===== config.mk =====
export PLATFORM = asap7
export DESIGN_NAME = npu_param_loader
export DESIGN_NICKNAME = d
export VERILOG_FILES = /design/src/rtl/npu_param_loader.sv
export SDC_FILE = /design/constraint.sdc
export NUM_CORES = 1
export LEC_CHECK = 0
export BUFFER_PORTS_ARGS = -buffer_cell BUFx2_ASAP7_75t_R
export CELL_PAD_IN_SITES_DETAIL_PLACEMENT = 1
export CELL_PAD_IN_SITES_GLOBAL_PLACEMENT = 1
export CORE_ASPECT_RATIO = 0.5
export CORE_MARGIN = 2
export CORE_UTILIZATION = 35
export CORNER = WC
export CTS_BUF_LIST = BUFx8_ASAP7_75t_R
export CTS_CLUSTER_DIAMETER = 15
export DETAILED_ROUTE_END_ITERATION = 12
export PLACE_DENSITY_LB_ADDON = 0.1
export SLEW_MARGIN = 40
export SYNTH_ARGS = -nofsm -noshare
export SYNTH_HDL_FRONTEND = slang
export SYNTH_SLANG_ARGS = --single-unit

===== constraint.sdc =====
# times in ps, capacitances in fF
create_clock -name clk -period 470 [get_ports clk]
set_input_delay 23.5 -clock clk [delete_from_list [all_inputs] [get_ports clk]]
set_output_delay 23.5 -clock clk [all_outputs]
set_load 2 [all_outputs]

===== src/rtl/npu_param_loader.sv =====
// Writer side of the NPU parameter/input interface: deserializes a word-serial
// valid/ready stream into the registered weight, bias and input-vector buses.
module npu_param_loader #(
  parameter int unsigned IN_N       = 4,
  parameter int unsigned HIDDEN_N   = 4,
  parameter int unsigned OUT_N      = 4,
  parameter int unsigned DATA_WIDTH = 8
) (
  input  logic                                   clk,
  input  logic                                   rst_n,
  input  logic                                   cmd_valid,
  input  logic                                   cmd_vec_only,
  output logic                                   cmd_ready,
  input  logic                                   s_valid,
  input  logic [DATA_WIDTH-1:0]                  s_data,
  input  logic                                   s_last,
  output logic                                   s_ready,
  output logic [HIDDEN_N*IN_N*DATA_WIDTH-1:0]    weights1,
  output logic [HIDDEN_N*DATA_WIDTH-1:0]         biases1,
  output logic [OUT_N*HIDDEN_N*DATA_WIDTH-1:0]   weights2,
  output logic [OUT_N*DATA_WIDTH-1:0]            biases2,
  output logic [IN_N*DATA_WIDTH-1:0]             in_vec,
  output logic                                   params_valid,
  output logic                                   done,
  output logic                                   err
);

  localparam int unsigned W1_N  = HIDDEN_N * IN_N;
  localparam int unsigned B1_N  = HIDDEN_N;
  localparam int unsigned W2_N  = OUT_N * HIDDEN_N;
  localparam int unsigned B2_N  = OUT_N;
  localparam int unsigned VEC_N = IN_N;

  localparam int unsigned MAX_A = (W1_N > W2_N) ? W1_N : W2_N;
  localparam int unsigned MAX_B = (B1_N > B2_N) ? B1_N : B2_N;
  localparam int unsigned MAX_C = (MAX_A > MAX_B) ? MAX_A : MAX_B;
  localparam int unsigned MAX_N = (MAX_C > VEC_N) ? MAX_C : VEC_N;
  localparam int unsigned CNT_W = (MAX_N > 1) ? $clog2(MAX_N) : 1;

  typedef enum logic [2:0] {
    IDLE = 3'd0,
    W1   = 3'd1,
    B1   = 3'd2,
    W2   = 3'd3,
    B2   = 3'd4,
    VEC  = 3'd5
  } state_e;

  state_e                              state_q, state_d;
  logic [CNT_W-1:0]                    cnt_q, cnt_d;
  logic [W1_N*DATA_WIDTH-1:0]          w1_q, w1_d;
  logic [B1_N*DATA_WIDTH-1:0]          b1_q, b1_d;
  logic [W2_N*DATA_WIDTH-1:0]          w2_q, w2_d;
  logic [B2_N*DATA_WIDTH-1:0]          b2_q, b2_d;
  logic [VEC_N*DATA_WIDTH-1:0]         vec_q, vec_d;
  logic                                params_valid_q, params_valid_d;
  logic                                done_q, done_d;
  logic                                err_q, err_d;
  logic                                cmd_ready_q, cmd_ready_d;
  logic                                s_ready_q, s_ready_d;

  logic                                beat;
  logic                                last_word;
  logic                                final_word;
  logic [CNT_W-1:0]                    sec_last;
  state_e                              next_sec;

  // State register and all registered outputs.
  always_ff @(posedge clk or negedge rst_n) begin
    if (!rst_n) begin
      state_q        <= IDLE;
      cnt_q          <= '0;
      w1_q           <= '0;
      b1_q           <= '0;
      w2_q           <= '0;
      b2_q           <= '0;
      vec_q          <= '0;
      params_valid_q <= 1'b0;
      done_q         <= 1'b0;
      err_q          <= 1'b0;
      cmd_ready_q    <= 1'b0;
      s_ready_q      <= 1'b0;
    end else begin
      state_q        <= state_d;
      cnt_q          <= cnt_d;
      w1_q           <= w1_d;
      b1_q           <= b1_d;
      w2_q           <= w2_d;
      b2_q           <= b2_d;
      vec_q          <= vec_d;
      params_valid_q <= params_valid_d;
      done_q         <= done_d;
      err_q          <= err_d;
      cmd_ready_q    <= cmd_ready_d;
      s_ready_q      <= s_ready_d;
    end
  end

  // Next-state, word placement and completion/framing decisions.
  always_comb begin
    state_d        = state_q;
    cnt_d          = cnt_q;
    w1_d           = w1_q;
    b1_d           = b1_q;
    w2_d           = w2_q;
    b2_d           = b2_q;
    vec_d          = vec_q;
    params_valid_d = params_valid_q;
    done_d         = 1'b0;
    err_d          = err_q;
    sec_last       = '0;
    next_sec       = IDLE;
    last_word      = 1'b0;
    final_word     = 1'b0;
    beat           = s_valid && s_ready_q;

    unique case (state_q)
      IDLE: begin
        if (cmd_valid && cmd_ready_q) begin
          params_valid_d = 1'b0;
          err_d          = 1'b0;
          cnt_d          = '0;
          state_d        = cmd_vec_only ? VEC : W1;
        end
      end
      W1: begin
        sec_last = CNT_W'(W1_N - 1);
        next_sec = B1;
        for (int k = 0; k < W1_N; k++)
          if (beat && cnt_q == CNT_W'(k)) w1_d[k*DATA_WIDTH +: DATA_WIDTH] = s_data;
      end
      B1: begin
        sec_last = CNT_W'(B1_N - 1);
        next_sec = W2;
        for (int k = 0; k < B1_N; k++)
          if (beat && cnt_q == CNT_W'(k)) b1_d[k*DATA_WIDTH +: DATA_WIDTH] = s_data;
      end
      W2: begin
        sec_last = CNT_W'(W2_N - 1);
        next_sec = B2;
        for (int k = 0; k < W2_N; k++)
          if (beat && cnt_q == CNT_W'(k)) w2_d[k*DATA_WIDTH +: DATA_WIDTH] = s_data;
      end
      B2: begin
        sec_last = CNT_W'(B2_N - 1);
        next_sec = VEC;
        for (int k = 0; k < B2_N; k++)
          if (beat && cnt_q == CNT_W'(k)) b2_d[k*DATA_WIDTH +: DATA_WIDTH] = s_data;
      end
      VEC: begin
        sec_last = CNT_W'(VEC_N - 1);
        next_sec = IDLE;
        for (int k = 0; k < VEC_N; k++)
          if (beat && cnt_q == CNT_W'(k)) vec_d[k*DATA_WIDTH +: DATA_WIDTH] = s_data;
      end
      default: state_d = IDLE;
    endcase

    // s_last must coincide exactly with the final VEC word; anything else aborts.
    if (state_q != IDLE && beat) begin
      last_word  = (cnt_q == sec_last);
      final_word = (state_q == VEC) && last_word;
      if (s_last != final_word) begin
        err_d   = 1'b1;
        state_d = IDLE;
        cnt_d   = '0;
      end else if (final_word) begin
        params_valid_d = 1'b1;
        done_d         = 1'b1;
        state_d        = IDLE;
        cnt_d          = '0;
      end else if (last_word) begin
        cnt_d   = '0;
        state_d = next_sec;
      end else begin
        cnt_d = cnt_q + CNT_W'(1);
      end
    end

    cmd_ready_d = (state_d == IDLE);
    s_ready_d   = (state_d != IDLE);
  end

  assign cmd_ready    = cmd_ready_q;
  assign s_ready      = s_ready_q;
  assign weights1     = w1_q;
  assign biases1      = b1_q;
  assign weights2     = w2_q;
  assign biases2      = b2_q;
  assign in_vec       = vec_q;
  assign params_valid = params_valid_q;
  assign done         = done_q;
  assign err          = err_q;

endmodule


==> results.py, run 1 <==
metrics = {
    "routing": {
        "wl_per_cell_um": 2.618,
        "wl_m2_um": 2480,
        "routed_via_density": 6.538,
        "wl_m3_um": 3636,
        "first_pass_iters": 5,
        "route.vias.total": 17320,
        "wl_m4_um": 468,
        "drc_errors": 0,
        "wl_um": 6935,
        "first_iter_violations": 455,
        "ant_nets": 0,
    },
    "synth": {
        "syn_area_um2": 236.1,
        "yosys_register_bits": 364,
        "synth_cells": 1668,
        "synthMostInstantiatedCell": "INVx1",
        "synth_cell_type_count": 32,
        "async_flop_share_pct": 100.0,
        "synthTopCellsByCount": "INVx1, NOR2x1, DFFASRHQNx1, AO21x1, BUFx2",
        "synth_area_leaders": "DFFASRHQNx1, NOR2x1, AO21x1",
        "synthFlopType": "DFFASRHQNx1",
        "synth_warnings": 1,
        "synth_top_area_cell": "DFFASRHQNx1",
        "yosysSeqAreaShare_pct": 58.45,
        "synth_area_per_cell_um2": 0.1415,
        "synth_top_area_share_pct": 58.45,
    },
    "hold_path": {
        "min_from": "s_data[4]",
        "holdPathEnd": "biases1[20]",
        "hp-class": "in2reg",
        "min_path_cells": 3,
    },
    "place": {
        "port_buffers": 370,
        "gp_congestion": 0.5456,
        "dp_hpwl_um": 4914,
    },
    "die": {
        "start_util_pct": 35.59,
        "die-area_um2": 910.9,
        "pin_count": 371,
        "core_um2": 663.3,
        "die_x_um": 40.73,
        "rows": 67,
        "dieHeight_um": 22.37,
    },
    "worst_setup_path": {
        "reg2reg_slack_ps": 10,
        "worst-path-max-fanout": 6,
        "end_kind": "flip-flop",
        "r2r_start": "state_q[0]",
        "critPathKind": "reg2reg",
        "startpoint_type": "flip-flop",
        "r2r_end": "s_ready",
        "required_ps": 580,
        "reg2reg_depth": 6,
        "startpoint": "state_q[0]",
        "critical_path_arrival_ps": 570,
    },
    "timing": {
        "fmax_ghz": 2.174,
        "fin_crit_sh_pct": 97.87,
        "finalCriticalPeriod_ps": 460.0,
        "tightest_slew_ps": 171.9,
        "fin_skew_ps": 8.179,
        "setup_viol": 0,
        "maxSlewViolCount": 0,
        "finalHoldViolations": 0,
        "max_slew_margin_pct": 46.28,
    },
    "clock_tree": {
        "cts_buffers": 42,
        "clock_sinks": 364,
        "path_clk_slew_ps": 23,
        "cts_tree": "built",
        "clockRootBuffer": "BUFx8",
        "htreeDepth": 2,
        "clkLatencyLatePin_ps": 122,
        "clockBufferDepth": 3,
    },
    "power_and_ir_drop": {
        "finalPower_mw": 2.346,
        "power_density_nw_per_um2": 7888,
        "peakVddDrop_v": 0.002435,
        "power.leakage_nw": 3042,
    },
    "final_layout": {
        "layout.nets": 2464,
        "num_antenna_cells": 0,
        "fin_util_pct": 44.84,
        "area_delta_synth_final_pct": 25.98,
        "drive_gt1_share_pct": 23.46,
    },
    "global_routing": {
        "grt_pass1_vias": 16090,
        "overflow": 0,
        "grt_max_degree": 53,
        "grt_pass1_wl_um": 10090,
        "track_usage_pct": 8.910,
    },
    "flow_run": {
        "maxCapViolCount": 0,
    },
    "status": {
        "status": "finished, final reports clean",
    },
}
## metal layers
metal  track usage, %  vias to the layer above  part of all wire (%)
M1                  -                     6206                     -
M2              18.52                     9853                    36
M3              19.79                      879                    52
M4              2.341                      378                   6.7
M5              2.457                        2                   5.0
M6                  0                        0                 0.043
M7                  0                        -                     0
## through the flow
stage	setup slack, ps	setup TNS, ps	hold slack (ps)	cells	instance area (µm²)
floorplan	-7.143	-443.5	-4.748	2031	252.0
global placement	14.47	0	49.99	2535	283.1
detailed placement	7.452	0	49.98	2539	283.7
CTS	3.040	0	0.4197	2639	296.4
global route	-0.2040	-0.2040	1.952	2649	297.4
finish	10.01	0	4.397	2649	297.4
## cells in the final DEF, fill, tap and decap left out, drive strengths merged
cell       netlist  routed
DFFASRHQN      364     364
OR3              3       3
AND4             8       8
AO32             1       1
AO221            1       1
AO21           358     358
OAI21            2       2
AOI21            3       3
NOR3             1       1
OA222            1       1
XOR2             2       2
NAND3            1       1
NAND2           11      11
XNOR2            1       1
AND2            21      21
NOR2           366     366
OA21             5       5
OA221            1       1
AOI211           1       1
INV            370     389
OR4              3       3
OA211            2       2
TIEHI            1     364
AND3            29      29
OR5              2       2
BUF            108     539
OAI22            2       2
## cell families after synthesis
| kind of cell | count (synthesis) | synth area share, % |
|---|---|---|
| AND/OR/NAND/NOR | 445 | 16.67 |
| buffers and inverters | 478 | 10.36 |
| XOR/XNOR | 3 | 0.2038 |
| AO/OA/AOI/OAI | 377 | 14.31 |
| flip-flops | 364 | 58.45 |
| other | 1 | 0.01853 |
## repair_timing
item,CTS,global route
endpoints found under the hold margin,193,5
hold buffers,25,2
setup endpoints to repair,1,3
setup buffers,0,8
pin swaps,0,3
## worst max-delay path by stage
stage | endpoint | slack, ps
2_1_floorplan | cnt_q[1] | -7
3_3_place_gp | cmd_ready | 14
3_5_place_dp | cmd_ready | 7
4_1_cts | s_ready | 3
5_1_grt | s_ready | -0.2
6_report | s_ready | 10
## final cells by class
cell class | instances | area, µm²
flip-flops and latches | 364 | 138.0
clock inverters | 19 | 0.9185
tie cells | 364 | 15.92
multi-input cells | 825 | 73.75
fillers | 4418 | 365.9
repair buffers | 483 | 37.94
inverters | 370 | 16.23
clock buffers | 56 | 9.798
well taps | 168 | 4.899
## worst max-delay path, cell delays in order, from the launching register on
cell and delay [ps]:
DFFASRHQNx1 113, BUFx3 46, OA211x2 49, OA222x2 64
OA211x2 67, OA221x2 63, OR3x1 47
## report_power, final
part	internal, mW	switching [mW]	total, mW
Sequential	0.889	0.108	0.999
Clock	0.321	0.259	0.580
Combinational	0.364	0.402	0.768
## registers in the layout, summed over array words and instances, names as in the netlist, 3 cells and up
signal and cells:
biases2 32, weights2 128, cnt_q 4, biases1 32, weights1 128, state_q 3
in_vec 32
Note: power is estimated with default switching activity, not from simulation.
==> inputs of run 2 (changes only) <==
RECOVER_POWER = 25   (was unset)
==> results.py, run 2 (same netlist as run 1, synthesis figures left out) <==
metrics = {
    "status": {
        "status": "finished, violations left",
        "violations": "max-slew violations",
    },
    "timing": {
        "fin_crit_sh_pct": 97.74,
        "maxSlewViolCount": 132,
        "finalHoldViolations": 0,
        "finalCriticalPeriod_ps": 459.4,
        "setup_viol": 0,
        "fin_skew_ps": 8.340,
        "fmax_ghz": 2.177,
        "tightest_slew_ps": 416.5,
        "max_slew_margin_pct": -30.17,
        "finalWorstSetupSlack_ps": 10.63,
    },
    "die": {
        "start_util_pct": 35.59,
        "rows": 67,
        "die-area_um2": 910.9,
        "core_um2": 663.3,
        "dieHeight_um": 22.37,
        "die_x_um": 40.73,
        "pin_count": 371,
    },
    "worst_setup_path": {
        "worstSetupPathDepth": 6,
        "reg2reg_depth": 6,
        "crit_chain": "BUFx3 -> OA211x2 -> OA222x2 -> OA211x2 -> OA221x2 -> OR3x1",
        "required_ps": 580,
        "critical_path_arrival_ps": 569,
        "crit_path_max_incr_delay_ps": 113,
        "crit_path_top_delay_cell": "DFFASRHQNx1",
        "end_kind": "flip-flop",
        "cp_top_family": "compound AO/OA/AOI/OAI gates",
        "startpoint": "state_q[0]",
        "r2r_start": "state_q[0]",
        "critPathKind": "reg2reg",
        "path_buf_inv": 1,
        "cpMostUsedCell": "OA211x2",
        "worst-path-max-fanout": 6,
        "startpoint_type": "flip-flop",
    },
    "power_and_ir_drop": {
        "power_switching_mw": 0.7688,
        "p_seq_share_pct": 42.6,
        "peakVddDrop_v": 0.002433,
        "swShare_pct": 32.77,
        "p_int_mw": 1.574,
        "combPwrFrac_pct": 32.7,
        "power.leakage_nw": 3029,
        "clkPwrFrac_pct": 24.7,
        "power_density_nw_per_um2": 7900,
    },
    "routing": {
        "routed_via_density": 6.553,
        "wl_per_cell_um": 2.620,
        "first_pass_iters": 4,
        "drc_errors": 0,
        "route.vias.total": 17360,
        "first_iter_violations": 446,
        "wl_um": 6941,
        "ant_nets": 0,
    },
    "final_layout": {
        "fin_area_um2": 296.9,
        "layout.nets": 2464,
        "area_delta_synth_final_pct": 25.77,
        "num_antenna_cells": 0,
        "final_common_cell": "BUFx2",
        "drive_gt1_share_pct": 23.46,
        "fillerInstances": 4420,
        "final_cell_mix": "BUFx2, INVx1, NOR2x1, DFFASRHQNx1, TIEHIx1",
    },
    "clock_tree": {
        "clockRootBuffer": "BUFx8",
        "htreeDepth": 2,
        "path_clk_slew_ps": 23,
        "clock_sinks": 364,
        "cts_tree": "built",
        "cts_buffers": 42,
        "clockBufferDepth": 3,
        "clkLatencyLatePin_ps": 122,
    },
    "global_routing": {
        "grt_max_degree": 53,
        "grt_pass1_vias": 16090,
        "track_usage_pct": 8.910,
        "overflow": 0,
        "grt_pass1_wl_um": 10090,
    },
    "place": {
        "dpl_cell_area_um2": 283.7,
        "gp_congestion": 0.5456,
        "dp_slack_ps": 7.452,
        "dp_hpwl_um": 4914,
        "port_buffers": 370,
    },
    "hold_path": {
        "min_from": "s_data[4]",
        "hp-class": "in2reg",
        "min_path_cells": 3,
    },
    "flow_run": {
        "maxCapViolCount": 0,
    },
}
[run 2: cell count changes in the layout (fill, tap and decap cells not counted)]
| cell | delta |
|---|---|
| BUFx8 | -2 |
| BUFx3 | -4 |
| BUFx5 | -2 |
| BUFx6f | -2 |
| BUFx2 | +10 |
[run 2: power by group through the flow]
stage                     sequential (mW)  clock, mW  combinational (mW)
final                                1.00      0.580               0.767
after global routing                 1.01      0.614               0.813
after CTS                           0.999      0.588               0.771
after detailed placement             1.01          0               0.762
after global placement               1.01          0               0.755
after floorplan                     0.997          0               0.504
[run 2: per-layer routing]
metal  vias up  global-route usage (%)  wire, µm
M1        6206                       -         -
M2        9862                   18.52      2483
M3         905                   19.79      3645
M4         384                   2.341       460
M5           2                   2.457       348
M6           0                       0         3
M7           -                       0         0
[run 2: per-stage QoR]
step	power [mW]	TNS, ps	util (%)	hold slack (ps)	std cells
floorplan	1.501	-443.5	-	-4.748	2031
global placement	1.768	0	42.69	49.99	2535
detailed placement	1.775	0	42.78	49.98	2539
CTS	2.358	0	44.68	0.4197	2639
global route	2.436	-0.2040	44.77	1.952	2649
finish	2.346	0	44.77	4.396	2649
[run 2: final cells by class]
type | instances | area (µm²) | area share, %
flip-flops and latches | 364 | 138.0 | 46.47
multi-input cells | 825 | 73.75 | 24.84
repair buffers | 483 | 37.44 | 12.61
inverters | 370 | 16.23 | 5.465
tie cells | 364 | 15.92 | 5.362
clock buffers | 56 | 9.798 | 3.300
well taps | 168 | 4.899 | 1.650
clock inverters | 19 | 0.9185 | 0.3093
[run 2: repair_timing]
item | in CTS | in global routing
hold endpoints to repair | 193 | 5
pin swaps | 0 | 3
setup buffers | 0 | 8
endpoints found under the setup margin | 1 | 3
hold buffers | 25 | 2
[run 2: final timing paths]
path | endpoint | slack [ps]
setup / recovery | s_ready | 11
max in group asynchronous | biases1[8] | 236
min in group asynchronous | weights1[123] | 74
hold / removal | biases1[20] | 4
hold reg to reg | err | 88
setup reg to reg | s_ready | 11
[run 2: worst register-to-register path, stage delays in order (launching register included)]
cell and delay (ps):
DFFASRHQNx1 113, BUFx3 47, OA211x2 49, OA222x2 64
OA211x2 67, OA221x2 63, OR3x1 47
==> inputs of run 3 (changes only) <==
CTS_CLUSTER_DIAMETER = 20   (was 15)
clock period = 540 ps   (was 470 ps; I/O delays follow)
==> results.py, run 3 (same netlist as run 1, synthesis figures left out) <==
metrics = {
    "die": {
        "rows": 67,
        "core_um2": 663.3,
        "die_x_um": 40.73,
        "dieHeight_um": 22.37,
        "die-area_um2": 910.9,
        "start_util_pct": 35.59,
        "pin_count": 371,
    },
    "timing": {
        "fin_crit_sh_pct": 93.21,
        "setup_viol": 0,
        "finalCriticalPeriod_ps": 503.3,
        "maxSlewViolCount": 75,
        "fmax_ghz": 1.987,
        "tightest_slew_ps": 338.9,
        "fin_tns_setup_ps": 0,
        "rsz0062_at_grt": "false",
        "fin_skew_ps": 8.709,
        "finalHoldViolations": 0,
        "hold-worst-slack_ps": 7.024,
        "finalWorstSetupSlack_ps": 36.66,
        "max_slew_margin_pct": -5.903,
    },
    "clock_tree": {
        "clock_sinks": 364,
        "path_clk_slew_ps": 23,
        "htreeDepth": 2,
        "cts_buffers": 43,
        "cts_tree": "built",
        "hold_buffers": 17,
        "postCtsSetupBuffers": 0,
        "clkLatencyLatePin_ps": 122,
        "clockBufferDepth": 3,
        "clockRootBuffer": "BUFx8",
    },
    "worst_setup_path": {
        "startpoint_type": "flip-flop",
        "crit_chain": "AND4x1 -> AND3x1 -> AND3x1 -> BUFx3 -> OA21x2",
        "end_kind": "flip-flop",
        "cpMostUsedCell": "AND3x1",
        "path_buf_inv": 1,
        "critical_path_arrival_ps": 592,
        "cp_top_family": "simple AND/OR/NAND/NOR gates",
        "crit_path_top_delay_cell": "DFFASRHQNx1",
        "critPathKind": "reg2reg",
        "required_ps": 629,
        "worst-path-max-fanout": 16,
        "crit_path_max_incr_delay_ps": 129,
    },
    "routing": {
        "wl_per_cell_um": 2.612,
        "first_pass_iters": 3,
        "route.vias.total": 17060,
        "ant_nets": 0,
        "wl_um": 6848,
        "first_iter_violations": 445,
        "drc_errors": 0,
        "routed_via_density": 6.507,
    },
    "final_layout": {
        "final_common_cell": "BUFx2",
        "num_antenna_cells": 0,
        "fillerInstances": 4491,
        "drive_gt1_share_pct": 22.49,
        "area_delta_synth_final_pct": 24.81,
        "final_cell_mix": "BUFx2, INVx1, NOR2x1, DFFASRHQNx1, TIEHIx1",
        "fin_area_um2": 294.7,
        "layout.nets": 2437,
    },
    "global_routing": {
        "grt_max_degree": 63,
        "overflow": 0,
        "track_usage_pct": 8.810,
        "grt_pass1_wl_um": 9964,
        "grt_pass1_vias": 15610,
    },
    "flow_run": {
        "maxCapViolCount": 0,
    },
    "status": {
        "violations": "max-slew violations",
        "status": "finished, violations left",
    },
    "power_and_ir_drop": {
        "p_int_mw": 1.350,
        "power_density_nw_per_um2": 6854,
        "clkPwrFrac_pct": 24.9,
        "power_switching_mw": 0.6668,
        "power.leakage_nw": 2944,
        "peakVddDrop_v": 0.001812,
        "finalPower_mw": 2.020,
        "p_seq_share_pct": 43.2,
        "combPwrFrac_pct": 31.9,
        "swShare_pct": 33.02,
    },
    "place": {
        "port_buffers": 370,
        "gp_congestion": 0.5473,
        "dp_slack_ps": 46.27,
        "dpl_cell_area_um2": 281.3,
        "dp_hpwl_um": 4814,
    },
    "hold_path": {
        "hp-class": "in2reg",
    },
}
-- run 3: changes by cell type in the layout (fill, tap and decap cells not counted), sizes merged --
cell	previous run	this run
BUF	539	510
CKINVDC	0	1
INV	389	390
-- run 3: layout make-up --
type	instances	area (µm²)	share of cell area, %
Tap cell	168	4.899	1.663
Sequential cell	364	138.0	46.83
Timing Repair Buffer	455	35.09	11.91
Multi-Input combinational cell	825	73.61	24.98
Clock inverter	21	1.312	0.4453
Inverter	370	16.21	5.502
Tie cell	364	15.92	5.403
Clock buffer	55	9.623	3.266
-- run 3: per-layer routing --
metal / wire (µm) / vias up / GRT usage [%]
M1: - / 6153 / -
M2: 2474 / 9695 / 18.23
M3: 3577 / 824 / 19.60
M4: 442 / 389 / 2.374
M5: 353 / 0 / 2.426
M6: 0 / 0 / 0
M7: 0 / - / 0
-- run 3: power groups by stage --
stage / clock network, mW / registers (mW) / logic, mW
after floorplan: 0 / 0.868 / 0.439
after global placement: 0 / 0.884 / 0.646
after detailed placement: 0 / 0.884 / 0.651
after CTS: 0.511 / 0.872 / 0.657
after global routing: 0.534 / 0.881 / 0.685
final: 0.503 / 0.872 / 0.645
-- run 3: worst min-delay path: cells and delay by family --
family / cells / cell delay, ps
compound gates: 1 / 12
xor+xnor: 1 / 48
buf+inv: 3 / 65
-- run 3: final timing paths --
kind / startpoint / depth (start not counted) / to / slack (ps)
min in group asynchronous: rst_n / 5 / in_vec[24] / 75
hold reg to reg: err / 1 / err / 88
setup reg to reg: cnt_q[2] / 5 / biases1[11] / 37
setup / recovery: cnt_q[2] / 5 / biases1[11] / 37
max in group asynchronous: rst_n / 6 / in_vec[31] / 306
hold / removal: s_last / 5 / err / 7
-- run 3: metrics by stage --
stage | util [%] | instances
after global routing | 44.42 | 2622
after floorplan | - | 2031
final | 44.42 | 2622
after global placement | 42.31 | 2514
after detailed placement | 42.40 | 2518
after CTS | 44.26 | 2611
